===== config.mk =====
export PLATFORM = asap7
export DESIGN_NAME = gemv_skew_feeder
export DESIGN_NICKNAME = d
export VERILOG_FILES = /design/src/rtl/gemv_pkg.sv /design/src/rtl/gemv_lane_delay.sv /design/src/rtl/gemv_skew_feeder.sv
export SDC_FILE = /design/constraint.sdc
export NUM_CORES = 1
export LEC_CHECK = 0
export BUFFER_PORTS_ARGS = -buffer_cell BUFx3_ASAP7_75t_R
export CAP_MARGIN = 20
export CORE_MARGIN = 1
export CORE_UTILIZATION = 55
export CORNER = BC
export CTS_CLUSTER_DIAMETER = 5
export DETAILED_ROUTE_END_ITERATION = 8
export GPL_ROUTABILITY_DRIVEN = 0
export PLACE_DENSITY = 0.9
export SLEW_MARGIN = 20
export SYNTH_ARGS = -nofsm -noshare
export SYNTH_HDL_FRONTEND = slang
export SYNTH_SLANG_ARGS = --single-unit
export TNS_END_PERCENT = 100

===== constraint.sdc =====
# times in ps, capacitances in fF
create_clock -name clk -period 340 [get_ports clk]
set_clock_uncertainty 5 [all_clocks]
set_input_delay 34 -clock clk [delete_from_list [all_inputs] [get_ports clk]]
set_output_delay 34 -clock clk [all_outputs]
set_load 1 [all_outputs]

===== src/rtl/gemv_pkg.sv =====
// Shared definitions for the GEMV datapath: default element width and array
// dimension (mirroring def.vh), the element type and the skew-feeder FSM states.
package gemv_pkg;

    localparam int DEF_DW = 16;  // element width in bits
    localparam int DEF_SZ = 3;   // array dimension = lanes per row

    typedef logic [DEF_DW-1:0] elem_t;

    typedef enum logic [1:0] {
        IDLE,
        STREAM,
        DRAIN
    } feed_state_e;

endpackage


===== src/rtl/gemv_lane_delay.sv =====
// Enable-gated shift chain for one lane of the skew feeder. A lane with
// DEPTH=k+1 delays its element by k+1 advances; dout is the last stage.
module gemv_lane_delay #(
    parameter int DW    = 16,
    parameter int DEPTH = 1
) (
    input  logic          clk,
    input  logic          rst,
    input  logic          en,
    input  logic [DW-1:0] din,
    output logic [DW-1:0] dout
);

    logic [DW-1:0] stage [DEPTH];

    // Shift one position per advance; the chain freezes when en is low.
    // NOTE: the chain is reset even though it is data storage, because a reset mid-frame must not leak old elements into the next frame's leading zeros.
    always_ff @(posedge clk or posedge rst) begin
        if (rst) begin
            for (int i = 0; i < DEPTH; i++) begin
                stage[i] <= '0;
            end
        end else if (en) begin
            stage[0] <= din;
            for (int i = 1; i < DEPTH; i++) begin
                stage[i] <= stage[i-1];
            end
        end
    end

    assign dout = stage[DEPTH-1];

endmodule


===== src/rtl/gemv_skew_feeder.sv =====
// Skew feeder for the GEMV systolic array. Accepts one activation row per
// beat and emits the diagonally skewed wavefront for array.A: lane k is
// delayed k beats and zero-padded before and after its data.
// Optional feature: define GEMV_FEEDER_ROWCNT_EN to add the rows_seen output
// (rows accepted in the current frame, saturating at 16'hFFFF).
module gemv_skew_feeder
    import gemv_pkg::*;
#(
    parameter int DW = DEF_DW,
    parameter int SZ = DEF_SZ
) (
    input  logic          clk,
    input  logic          rst,
    input  logic [DW-1:0] in_row [SZ-1:0],
    input  logic          in_valid,
    input  logic          in_last,
    output logic          in_ready,
    output logic [DW-1:0] out_vec [SZ-1:0],
    output logic          out_valid,
    input  logic          out_ready,
    output logic          out_first,
`ifdef GEMV_FEEDER_ROWCNT_EN
    output logic [15:0]   rows_seen,
`endif
    output logic          out_last
);

    // drain_cnt counts 0..SZ-2; keep it at least one bit wide for SZ<=2.
    localparam int CW = (SZ > 2) ? $clog2(SZ - 1) : 1;
    localparam logic [CW-1:0] DRAIN_LAST = CW'((SZ > 1) ? (SZ - 2) : 0);

    feed_state_e   state, state_nxt;
    logic [CW-1:0] drain_cnt, drain_nxt;

    logic slot_free;
    logic accept;
    logic advance;
    logic last_beat;

    assign slot_free = !out_valid || out_ready;
    assign in_ready  = slot_free && (state != DRAIN) && !rst;
    assign accept    = in_valid && in_ready;
    assign advance   = accept || ((state == DRAIN) && slot_free);

    // The beat being produced now closes the frame: final drain advance, or
    // the in_last accept itself when there is only one lane.
    assign last_beat = ((state == DRAIN) && (drain_cnt == DRAIN_LAST))
                     || ((SZ == 1) && accept && in_last);

    // State register and drain counter.
    // NOTE: sequential state uses non-blocking assignment so every register samples pre-edge values; combinational blocks use blocking.
    always_ff @(posedge clk or posedge rst) begin
        if (rst) begin
            state     <= IDLE;
            drain_cnt <= '0;
        end else begin
            state     <= state_nxt;
            drain_cnt <= drain_nxt;
        end
    end

    // Next-state logic: a frame ends with SZ-1 zero-fed drain advances.
    // NOTE: defaults first so every path assigns every output and no latch is inferred.
    always_comb begin
        state_nxt = state;
        drain_nxt = drain_cnt;
        case (state)
            IDLE, STREAM: begin
                if (accept) begin
                    if (in_last) begin
                        state_nxt = (SZ > 1) ? DRAIN : IDLE;
                    end else begin
                        state_nxt = STREAM;
                    end
                end
            end
            DRAIN: begin
                if (slot_free) begin
                    if (drain_cnt == DRAIN_LAST) begin
                        state_nxt = IDLE;
                        drain_nxt = '0;
                    end else begin
                        drain_nxt = drain_cnt + 1'b1;
                    end
                end
            end
            default: begin
                state_nxt = IDLE;
                drain_nxt = '0;
            end
        endcase
    end

    // One delay chain per lane; lane k is k+1 deep so row r, lane k lands
    // on beat r+k. Drain advances feed zeros to flush the chains.
    for (genvar k = 0; k < SZ; k++) begin : g_lane
        logic [DW-1:0] lane_src;

        assign lane_src = (state == DRAIN) ? '0 : in_row[k];

        gemv_lane_delay #(
            .DW    (DW),
            .DEPTH (k + 1)
        ) u_lane (
            .clk  (clk),
            .rst  (rst),
            .en   (advance),
            .din  (lane_src),
            .dout (out_vec[k])
        );
    end

    // Output beat flags: set on every advance, held while the beat is stalled.
    always_ff @(posedge clk or posedge rst) begin
        if (rst) begin
            out_valid <= 1'b0;
            out_first <= 1'b0;
            out_last  <= 1'b0;
        end else if (advance) begin
            out_valid <= 1'b1;
            out_first <= (state == IDLE);
            out_last  <= last_beat;
        end else if (out_ready) begin
            out_valid <= 1'b0;
            out_first <= 1'b0;
            out_last  <= 1'b0;
        end
    end

`ifdef GEMV_FEEDER_ROWCNT_EN
    // Rows accepted in the current frame; restarts on the frame's first accept.
    always_ff @(posedge clk or posedge rst) begin
        if (rst) begin
            rows_seen <= '0;
        end else if (accept) begin
            if (state == IDLE) begin
                rows_seen <= 16'd1;
            end else if (rows_seen != 16'hFFFF) begin
                rows_seen <= rows_seen + 16'd1;
            end
        end
    end
`endif

endmodule


==> results of run 1 <==
## registers in the layout, summed over array words and instances (netlist names)
name                 flops
drain_cnt                1
g_lane.u_lane.stage     48
out_first                1
g_lane.u_lane.dout      48
out_valid                1
out_last                 1
state                    2
## worst max path at each step
stage,startpoint,endpoint,cells after the start
after floorplan,rst,g_lane[2].u_lane.dout[0],6
after global placement,state[1],g_lane[2].u_lane.stage[45],5
after detailed placement,state[1],g_lane[2].u_lane.stage[45],5
after CTS,out_valid,in_ready,4
after global routing,out_valid,in_ready,4
final,out_valid,in_ready,4
## synth_stat cells, drive strengths merged
cell type    n
OA21        16
OR3          1
AO32        49
AND2         1
AO33         1
INV         88
AO22         2
BUF         64
TIEHI        1
NOR2         1
AOI21       32
DFFASRHQN  102
OA211        2
AND3        36
AO21        18
OR2          1
NAND2        5
## power breakdown
| group | switching [W] | leakage, nW | internal (W) |
|---|---|---|---|
| Sequential | 0.000106 | 11.8 | 0.000695 |
| Combinational | 0.000301 | 21.4 | 0.000345 |
| Clock | 0.000145 | 1.39 | 0.000118 |
## through the flow
step / setup WS, ps / util
global placement: 120 / 0.652
CTS: 86.0 / 0.699
detailed placement: 118 / 0.652
finish: 87.0 / 0.699
global route: 78.7 / 0.699
floorplan: 64.9 / -
## kinds of logic after synthesis
family | count (synthesis) | synth area share
buf+inv | 152 | 0.140
compound gates | 120 | 0.205
flops | 102 | 0.592
simple gates | 45 | 0.0614
other cells | 1 | 0.000670
## repair_timing
| action | 4_1_cts | 5_1_grt |
|---|---|---|
| hold endpoints to repair | 50 | 0 |
| hold buffers | 50 | 0 |
| setup buffers | 0 | 0 |
| endpoints found under the setup margin | 0 | 0 |
## critical path, delay by kind of cell (launching register included)
family	cells	cell delay, ps
flops	1	50
simple gates	2	54
buf+inv	2	60
## per-layer routing
| metal | GRT usage | share of wire | up-vias |
|---|---|---|---|
| M1 | - | - | 1686 |
| M7 | 0 | 0 | - |
| M3 | 0.205 | 0.52 | 390 |
| M6 | 0 | 0 | 0 |
| M5 | 0.0385 | 0.049 | 0 |
| M4 | 0.0277 | 0.13 | 67 |
| M2 | 0.210 | 0.30 | 2457 |
## final cells by class
type,count,area share
flip-flops and latches,102,0.472
multi-input cells,165,0.213
repair buffers,160,0.163
tie cells,102,0.0545
inverters,88,0.0474
well taps,80,0.0285
clock buffers,14,0.0196
clock inverters,2,0.00196
==> impl_results.md, run 1 <==
- PortBufs: 104
- Area leader, netlist: DFFASRHQNx1
- Clock slew at reported path FFs: 22 ps
- #FFs+latches synth: 102
- Antenna Nets Post-Route: 0
- CTS tree: done
- Hold Path End: g_lane[1].u_lane.stage[19]
- # diodes: 0
- Die width: 12.9 µm
- Multi-input gate area: 17.4 µm²
- Routed WL per cell: 1.81 µm
- Tmin final: 253 ps
- Ratio of total power to cell area: 20,900 nW/µm²
- Share of layout cells above drive strength 1: 0.329
- Critical path class: register to output port
- CP Launch Type: register
- Vias: 4,600
- Starting Density: 0.557
- Cell count after placement: 647
- DRC viols: 0
- Cts bufs inserted: 9
- Cell area after layout: 81.9 µm²
- Status: complete, no violations
- Via density: 6.45
- Cells along the critical path: OR2x2 -> BUFx3 -> AND3x1 -> BUFx3
- Drt total wl: 1.29 mm
- Post-Syn Area: 65.3 µm²
- CTS resizes: 0
- Hold Crit Start: in_row[19]
- Critical path arrival: 214 ps
- Synth unique cells: 24
- Crit end category: output port
- Total leakage power: 34.6 nW
- First-pass GRT wire length: 2.10 mm
- Area Growth Syn to Fin: 25.5%
- Largest stage delay, worst path: 50 ps
- Hold crit path type: input port to register
- Avg Inst Size Synth: 0.155 µm²
- Final TNS setup: 0 ps
- Worst EP required: 301 ps
- Fmax: 3.95 GHz
- Tot GR Track Use: 0.0977
- Worst skew pair latency: 48 ps
- Htree depth: 3
- Crit path max fanout: 50
- Core area: 117 µm²
- Final Slew Violations: 0
- DR WL M3: 673 µm
- Clk buf depth: 2
- Worst reg2reg path startpoint: state[1]
- R2r worst-path depth: 5
- Clock Root Buffer: BUFx4
- Max IR drop VDD: 9.20 mV
- Top cell by count, worst path: BUFx3
- Area after DPL: 76.5 µm²
- Clock sink count: 102
- Ports: 105
- Worst hold path depth: 3
- Register Area: 38.7 µm²
- Drt first-iter violations: 204
- Dpl hpwl: 842 µm
- Die ar.: 166 µm²
- RSZ-0062 raised after global routing: no
- Final setup fails: 0
- Most common cell after layout, fill and taps aside: BUFx3
- Vias in the first global route: 4,404
- # rows: 40
- Worst R2R Setup Slack: 112 ps
- Layout Nets: 681
- Max stage delay cell, worst path: DFFASRHQNx1
- M4 wire length: 162 µm
- Total gr overflow: 0
- Final cycle utilization of the critical path: 0.744
- Slew @ Worst Pin: 134 ps
- Worst slew margin: 0.581
- WL M2: 390 µm
- Fillers: 533
- R2R Path End: g_lane[2].u_lane.stage[45]
- Die span in y: 12.9 µm
- Final Non-Filler Cells: 713
- Most frequent cells in the layout: BUFx3 (108), DFFASRHQNx1 (102), TIEHIx1 (102), INVx1 (86), BUFx2 (53)
- Register area share after synthesis: 0.592
- Synth warn: 1
- Overall Power: 0.00171 W
- Final Hold Viols: 0
- Synth Instances: 420
- Drt pass-1 iters: 6
- Ranking of synthesized cells by area: DFFASRHQNx1 (59%), AO32x1 (7.7%), INVx1 (5.8%)
- Worst Hold Margin: 3.04 ps
- Max-cap viol count: 0
- Pin count of the biggest net entering global routing: 104
- Top-area cell type share of the netlist area: 0.592
No activity file was read; power rests on OpenSTA's default activity.
==> run 2, diff against run 1 <==
==> constraint.sdc (replaced) <==
# times in ps, capacitances in fF
create_clock -name clk -period 255 [get_ports clk]
set_clock_uncertainty 5 [all_clocks]
set_input_delay 25.5 -clock clk [delete_from_list [all_inputs] [get_ports clk]]
set_output_delay 25.5 -clock clk [all_outputs]
set_load 1 [all_outputs]
==> run 2 against run 1 <==
The run now ends with hold timing unresolved. Worst hold slack worse by 16 ps. Design area grew 5.3%. Clock-buffer cell count decreased by 1. First-iteration DRC count shrank 15%. Via count up 5.1%. Total power is 37% higher. Critical path type unchanged. Sequential power increased by 34%. Cell count increased by 7.4%. Clock power up 49%. Combinational power is 37% higher.
==> impl_results.md, run 2 (synthesis results as in run 1) <==
- Die ar.: 166 µm² (unchanged)
- First-pass GRT wire length: 2.22 mm (+5.7%)
- Clk buf depth: 2 (unchanged)
- Worst EP required: 225 ps (-76 ps)
- Fmax: 4.16 GHz
- Starting Density: 0.557 (unchanged)
- Most frequent cells in the layout: BUFx3 (110), DFFASRHQNx1 (102), TIEHIx1 (102), BUFx2 (99), INVx1 (86)
- Critical path origin: out_valid
- Clock Root Buffer: BUFx4
- # rows: 40 (unchanged)
- Core area: 117 µm² (unchanged)
- Vias in the first global route: 4,619 (+4.9%)
- DRC viols: 0 (unchanged)
- Final Slew Violations: 0 (unchanged)
- Ports: 105 (unchanged)
- Htree depth: 3 (unchanged)
- CTS resizes: 0 (unchanged)
- Violated checks: hold timing
- Worst Hold Margin: -13.2 ps (-16.2 ps)
- Tmin final: 241 ps
- Share of power burned in registers: 0.456 (-0.013)
- Routed WL per cell: 1.77 µm (-2.2%)
- Clock sink count: 102 (unchanged)
- Ratio of total power to cell area: 27,200 nW/µm² (+30%)
- Int Pwr: 0.00159 W (+38%)
- Total leakage power: 37.7 nW (+8.8%)
- Worst R2R Setup Slack: 50 ps (-61 ps)
- Layout Nets: 734 (+7.8%)
- Area Growth Syn to Fin: 32.1%
- Drt pass-1 iters: 4 (-2)
- Share of layout cells above drive strength 1: 0.380 (+0.0519)
- Worst skew pair latency: 49 ps (+2 ps)
- Critical path class: register to output port
- Worst slew margin: 0.218 (-0.363)
- Switching Power: 0.000753 W (+37%)
- Die width: 12.9 µm (unchanged)
- Most common cell after layout, fill and taps aside: BUFx3
- Dpl hpwl: 849 µm (+0.84%)
- Status: finished with violations
- Vias: 4,836 (+5.1%)
- Antenna Nets Post-Route: 0 (unchanged)
- Hold crit path type: input port to async pin
- # Post-CTS Setup Buffers: 0 (unchanged)
- Die span in y: 12.9 µm (unchanged)
- Tot GR Track Use: 0.103 (+0.00498)
- Max-cap viol count: 0 (unchanged)
- Total gr overflow: 0 (unchanged)
- Cts bufs inserted: 9 (unchanged)
- Via density: 6.31 (-2.1%)
- Drt first-iter violations: 174 (-15%)
- PortBufs: 104 (unchanged)
- Crit path max fanout: 34 (-32%)
- Crit end category: output port
- RSZ-0062 raised after global routing: no
- Clk pwr share: 0.166 (+0.013)
- Final Hold Viols: 19 (+19)
- Final setup fails: 0 (unchanged)
- Max IR drop VDD: 13.0 mV (+41%)
- Slew @ Worst Pin: 250 ps (+116 ps)
- # diodes: 0 (unchanged)
- CTS tree: done
- Worst reg2reg path startpoint: out_valid
- Drt total wl: 1.36 mm (+5.0%)
- Critical path arrival: 210 ps (-4 ps)
- Final cycle utilization of the critical path: 0.943
- CP Launch Type: register
- Final TNS setup: 0 ps (unchanged)
- Sw frac: 0.321 (-0.00178)
- Clock slew at reported path FFs: 23 ps (about the same)
- Pin count of the biggest net entering global routing: 104 (unchanged)
- Gate power share: 0.378 (about the same)
run 2: area by class of cell:
type	instances	area, µm²
Clock buffer	13	1.79
Clock inverter	3	0.262
Fill cell	514	31.0
Inverter	88	3.89
Multi-Input combinational cell	165	17.4
Sequential cell	102	38.7
Tap cell	80	2.33
Tie cell	102	4.46
Timing Repair Buffer	213	17.4
run 2: what timing repair did:
item,in CTS,in global routing
endpoints found under the hold margin,52,0
hold buffers,99,0
endpoints found under the setup margin,0,0
run 2: metal layers:
| layer | up-vias | routed length (µm) | track usage |
|---|---|---|---|
| M6 | 0 | 0 | 0 |
| M5 | 0 | 63 | 0.0378 |
| M4 | 70 | 176 | 0.0325 |
| M7 | - | 0 | 0 |
| M1 | 1792 | - | - |
| M2 | 2583 | 410 | 0.220 |
| M3 | 391 | 707 | 0.215 |
run 2: critical path: stages (launching register included):
cell	delay [ps]
DFFASRHQNx1	50
OR2x2	27
BUFx3	33
AND3x1	26
BUFx3	14
run 2: final timing paths:
| kind | cells past startpoint | endpoint |
|---|---|---|
| max | 4 | in_ready |
| min | 3 | g_lane[2].u_lane.stage[41] |
| max reg2reg | 4 | g_lane[0].u_lane.dout[8] |
| min reg2reg | 1 | g_lane[2].u_lane.stage[17] |
| max in group asynchronous | 3 | g_lane[2].u_lane.dout[1] |
| min in group clk | 4 | g_lane[1].u_lane.stage[24] |
run 2: power groups by stage:
stage          Clock [W]  Sequential, W  Combinational [W]
2_1_floorplan          0        0.00107           0.000684
3_3_place_gp           0        0.00108           0.000830
3_5_place_dp           0        0.00109           0.000845
4_1_cts         0.000390        0.00107           0.000881
5_1_grt         0.000406        0.00108           0.000933
6_report        0.000390        0.00107           0.000887
run 2: per-stage QoR:
| step | utilization | total power [W] | cell area [µm²] | std cells | setup slack, ps |
|---|---|---|---|---|---|
| floorplan | - | 0.00175 | 69.7 | 521 | 28.5 |
| global placement | 0.657 | 0.00191 | 77.0 | 651 | 63.0 |
| detailed placement | 0.657 | 0.00193 | 77.0 | 651 | 59.2 |
| CTS | 0.736 | 0.00234 | 86.2 | 766 | 13.7 |
| global route | 0.736 | 0.00242 | 86.2 | 766 | 5.32 |
| finish | 0.736 | 0.00235 | 86.2 | 766 | 14.5 |
==> run 3, diff against run 2 <==
--- a/config.mk
+++ b/config.mk
@@ -7,13 +7,14 @@
 export LEC_CHECK = 0
 export BUFFER_PORTS_ARGS = -buffer_cell BUFx3_ASAP7_75t_R
 export CAP_MARGIN = 20
-export CORE_MARGIN = 1
+export CORE_MARGIN = 1.5
 export CORE_UTILIZATION = 55
 export CORNER = BC
 export CTS_CLUSTER_DIAMETER = 5
 export DETAILED_ROUTE_END_ITERATION = 8
 export GPL_ROUTABILITY_DRIVEN = 0
 export PLACE_DENSITY = 0.9
+export REMOVE_ABC_BUFFERS = 1
 export SLEW_MARGIN = 20
 export SYNTH_ARGS = -nofsm -noshare
 export SYNTH_HDL_FRONTEND = slang
==> run 3 against run 2 <==
The run now ends clean. Sequential power is essentially flat. Via count grew 0.77%. Design area grew 0.14%. Critical path depth is the same. Non-clock buffer count grew 4. Critical endpoint unchanged. Sequential share of layout area shrank 0.061 points. Clock power shrank 6.2%. Die area grew 16%. Combinational power grew 0.8%.
==> impl_results.md, run 3 (synthesis results as in run 1) <==
- Die ar.: 193 µm² (+16%)
- Die span in y: 13.9 µm (+7.8%)
- Starting Density: 0.571 (+0.0143)
- DRC viols: 0 (unchanged)
- Clock sink count: 102 (unchanged)
- Worst Hold Margin: 3.23 ps (+16.4 ps)
- Drt first-iter violations: 158 (-9.2%)
- Final setup fails: 0 (unchanged)
- Vias: 4,873 (+0.77%)
- Tot GR Track Use: 0.0912 (-0.0115)
- Clk buf depth: 2 (unchanged)
- Status: complete, no violations
- Final cycle utilization of the critical path: 0.969 (+0.0259)
- Slew @ Worst Pin: 143 ps (-107 ps)
- Die width: 13.9 µm (+7.8%)
- Cell area after layout: 86.4 µm² (+0.14%)
- CTS tree: done
- Total leakage power: 37.8 nW (+0.37%)
- # Post-CTS Setup Buffers: 0 (unchanged)
- Layout Nets: 738 (+0.54%)
- Worst slew margin: 0.552 (+0.334)
- Critical path class: register to output port
- Ratio of total power to cell area: 27,000 nW/µm² (-0.97%)
- Critical path arrival: 217 ps (+7 ps)
- Share of layout cells above drive strength 1: 0.384 (+0.00359)
- Setup ws final: 7.89 ps (-6.59 ps)
- Hold crit path type: input port to register
- Pin count of the biggest net entering global routing: 97 (-6.7%)
- Final Slew Violations: 0 (unchanged)
- R2r worst-path depth: 5 (+1)
- # diodes: 0 (unchanged)
- Hold Crit Start: out_ready
- Clock slew at reported path FFs: 22 ps (about the same)
- R2R Path End: g_lane[1].u_lane.dout[9]
- Fmax: 4.05 GHz (-2.7%)
- Max IR drop VDD: 11.8 mV (-9.1%)
- Total gr overflow: 0 (unchanged)
- Antenna Nets Post-Route: 0 (unchanged)
- Cts bufs inserted: 9 (unchanged)
- Clock Root Buffer: BUFx4
- Final Hold Viols: 0 (-19)
- Crit path max fanout: 52 (+53%)
- CP Launch Type: register
- Dpl hpwl: 897 µm (+5.6%)
- Fillers: 526 (+2.3%)
- PortBufs: 104 (unchanged)
- Area after DPL: 77.0 µm² (about the same)
- Worst skew pair latency: 49 ps (about the same)
- Worst reg2reg path startpoint: state[1]
- Worst R2R Setup Slack: 43 ps (-7 ps)
- Hold Path End: out_last
- Most common cell after layout, fill and taps aside: BUFx3
- Crit end category: output port
- # rows: 39 (-2.5%)
- Most frequent cells in the layout: BUFx3 (110), DFFASRHQNx1 (102), TIEHIx1 (102), BUFx2 (102), INVx1 (86)
- Via density: 6.35 (+0.50%)
- Pre-CTS setup slack: 56.9 ps (-2.36 ps)
- Core area: 114 µm² (-2.5%)
- Htree depth: 3 (unchanged)
- Layout Utilization: 0.756 (+0.0199)
- Routed WL per cell: 1.86 µm (+5.3%)
- Area Growth Syn to Fin: 32.3%
- Worst hold path depth: 4
- Drt total wl: 1.43 mm (+5.6%)
- First-pass GRT wire length: 2.32 mm (+4.5%)
- Ports: 105 (unchanged)
- Overall Power: 0.00233 W (-0.84%)
- Worst EP required: 225 ps (about the same)
- Vias in the first global route: 4,755 (+2.9%)
- Drt pass-1 iters: 4 (unchanged)
- Max-cap viol count: 0 (unchanged)
- Tmin final: 247 ps (+6.59 ps)
- RSZ-0062 raised after global routing: no
[run 3: changes by cell type in the layout (fill, tap and decap cells not counted)]
cell / before / now
BUFx2: 99 / 102
INVx4: 1 / 2
BUFx12: 3 / 2
INVx2: 1 / 2
BUFx6f: 4 / 5
INVx5: 1 / 0
[run 3: power by group]
group,total [W],switching (W),internal (W)
clock,0.000366,0.000202,0.000164
combinational,0.000894,0.000413,0.000481
sequential,0.00107,0.000141,0.000926
[run 3: critical path, stage by stage, from the launching register on]
cell         delay [ps]
DFFASRHQNx1          49
OR2x2                23
BUFx3                46
AND3x1               29
BUFx3                14
[run 3: timing repair]
| action | in CTS | in global routing |
|---|---|---|
| resized for setup | 0 | 0 |
| hold buffers | 102 | 0 |
| hold endpoints to repair | 58 | 0 |
[run 3: worst max-delay path by stage]
stage / start / end / cells after the start / slack [ps]
detailed placement: state[1] / g_lane[2].u_lane.dout[3] / 6 / 57
global route: out_valid / in_ready / 4 / 0.7
floorplan: rst / g_lane[1].u_lane.stage[16] / 4 / -155
global placement: state[1] / g_lane[2].u_lane.dout[8] / 6 / 62
finish: out_valid / in_ready / 4 / 8
CTS: out_valid / in_ready / 4 / 8
[run 3: metal layers]
| layer | global-route usage | wire length (µm) | vias to the layer above |
|---|---|---|---|
| M7 | 0 | 0 | - |
| M6 | 0 | 0 | 0 |
| M5 | 0.0325 | 61 | 2 |
| M4 | 0.0388 | 177 | 71 |
| M3 | 0.196 | 755 | 393 |
| M2 | 0.179 | 437 | 2607 |
| M1 | - | - | 1800 |
[run 3: per-stage QoR]
stage,std cells,setup TNS [ps]
global placement,650,0
finish,768,0
CTS,768,0
floorplan,457,-13215
global route,768,0
detailed placement,650,0
[run 3: area by class of cell]
type | instances | area [µm²] | share of cell area
clock inverter | 4 | 0.321 | 0.00371
tap | 78 | 2.27 | 0.0263
sequential | 102 | 38.7 | 0.448
multi-input combinational | 165 | 17.4 | 0.202
inverter | 88 | 3.88 | 0.0449
tie | 102 | 4.46 | 0.0517
timing repair buffer | 217 | 17.8 | 0.206
clock buffer | 12 | 1.56 | 0.0181
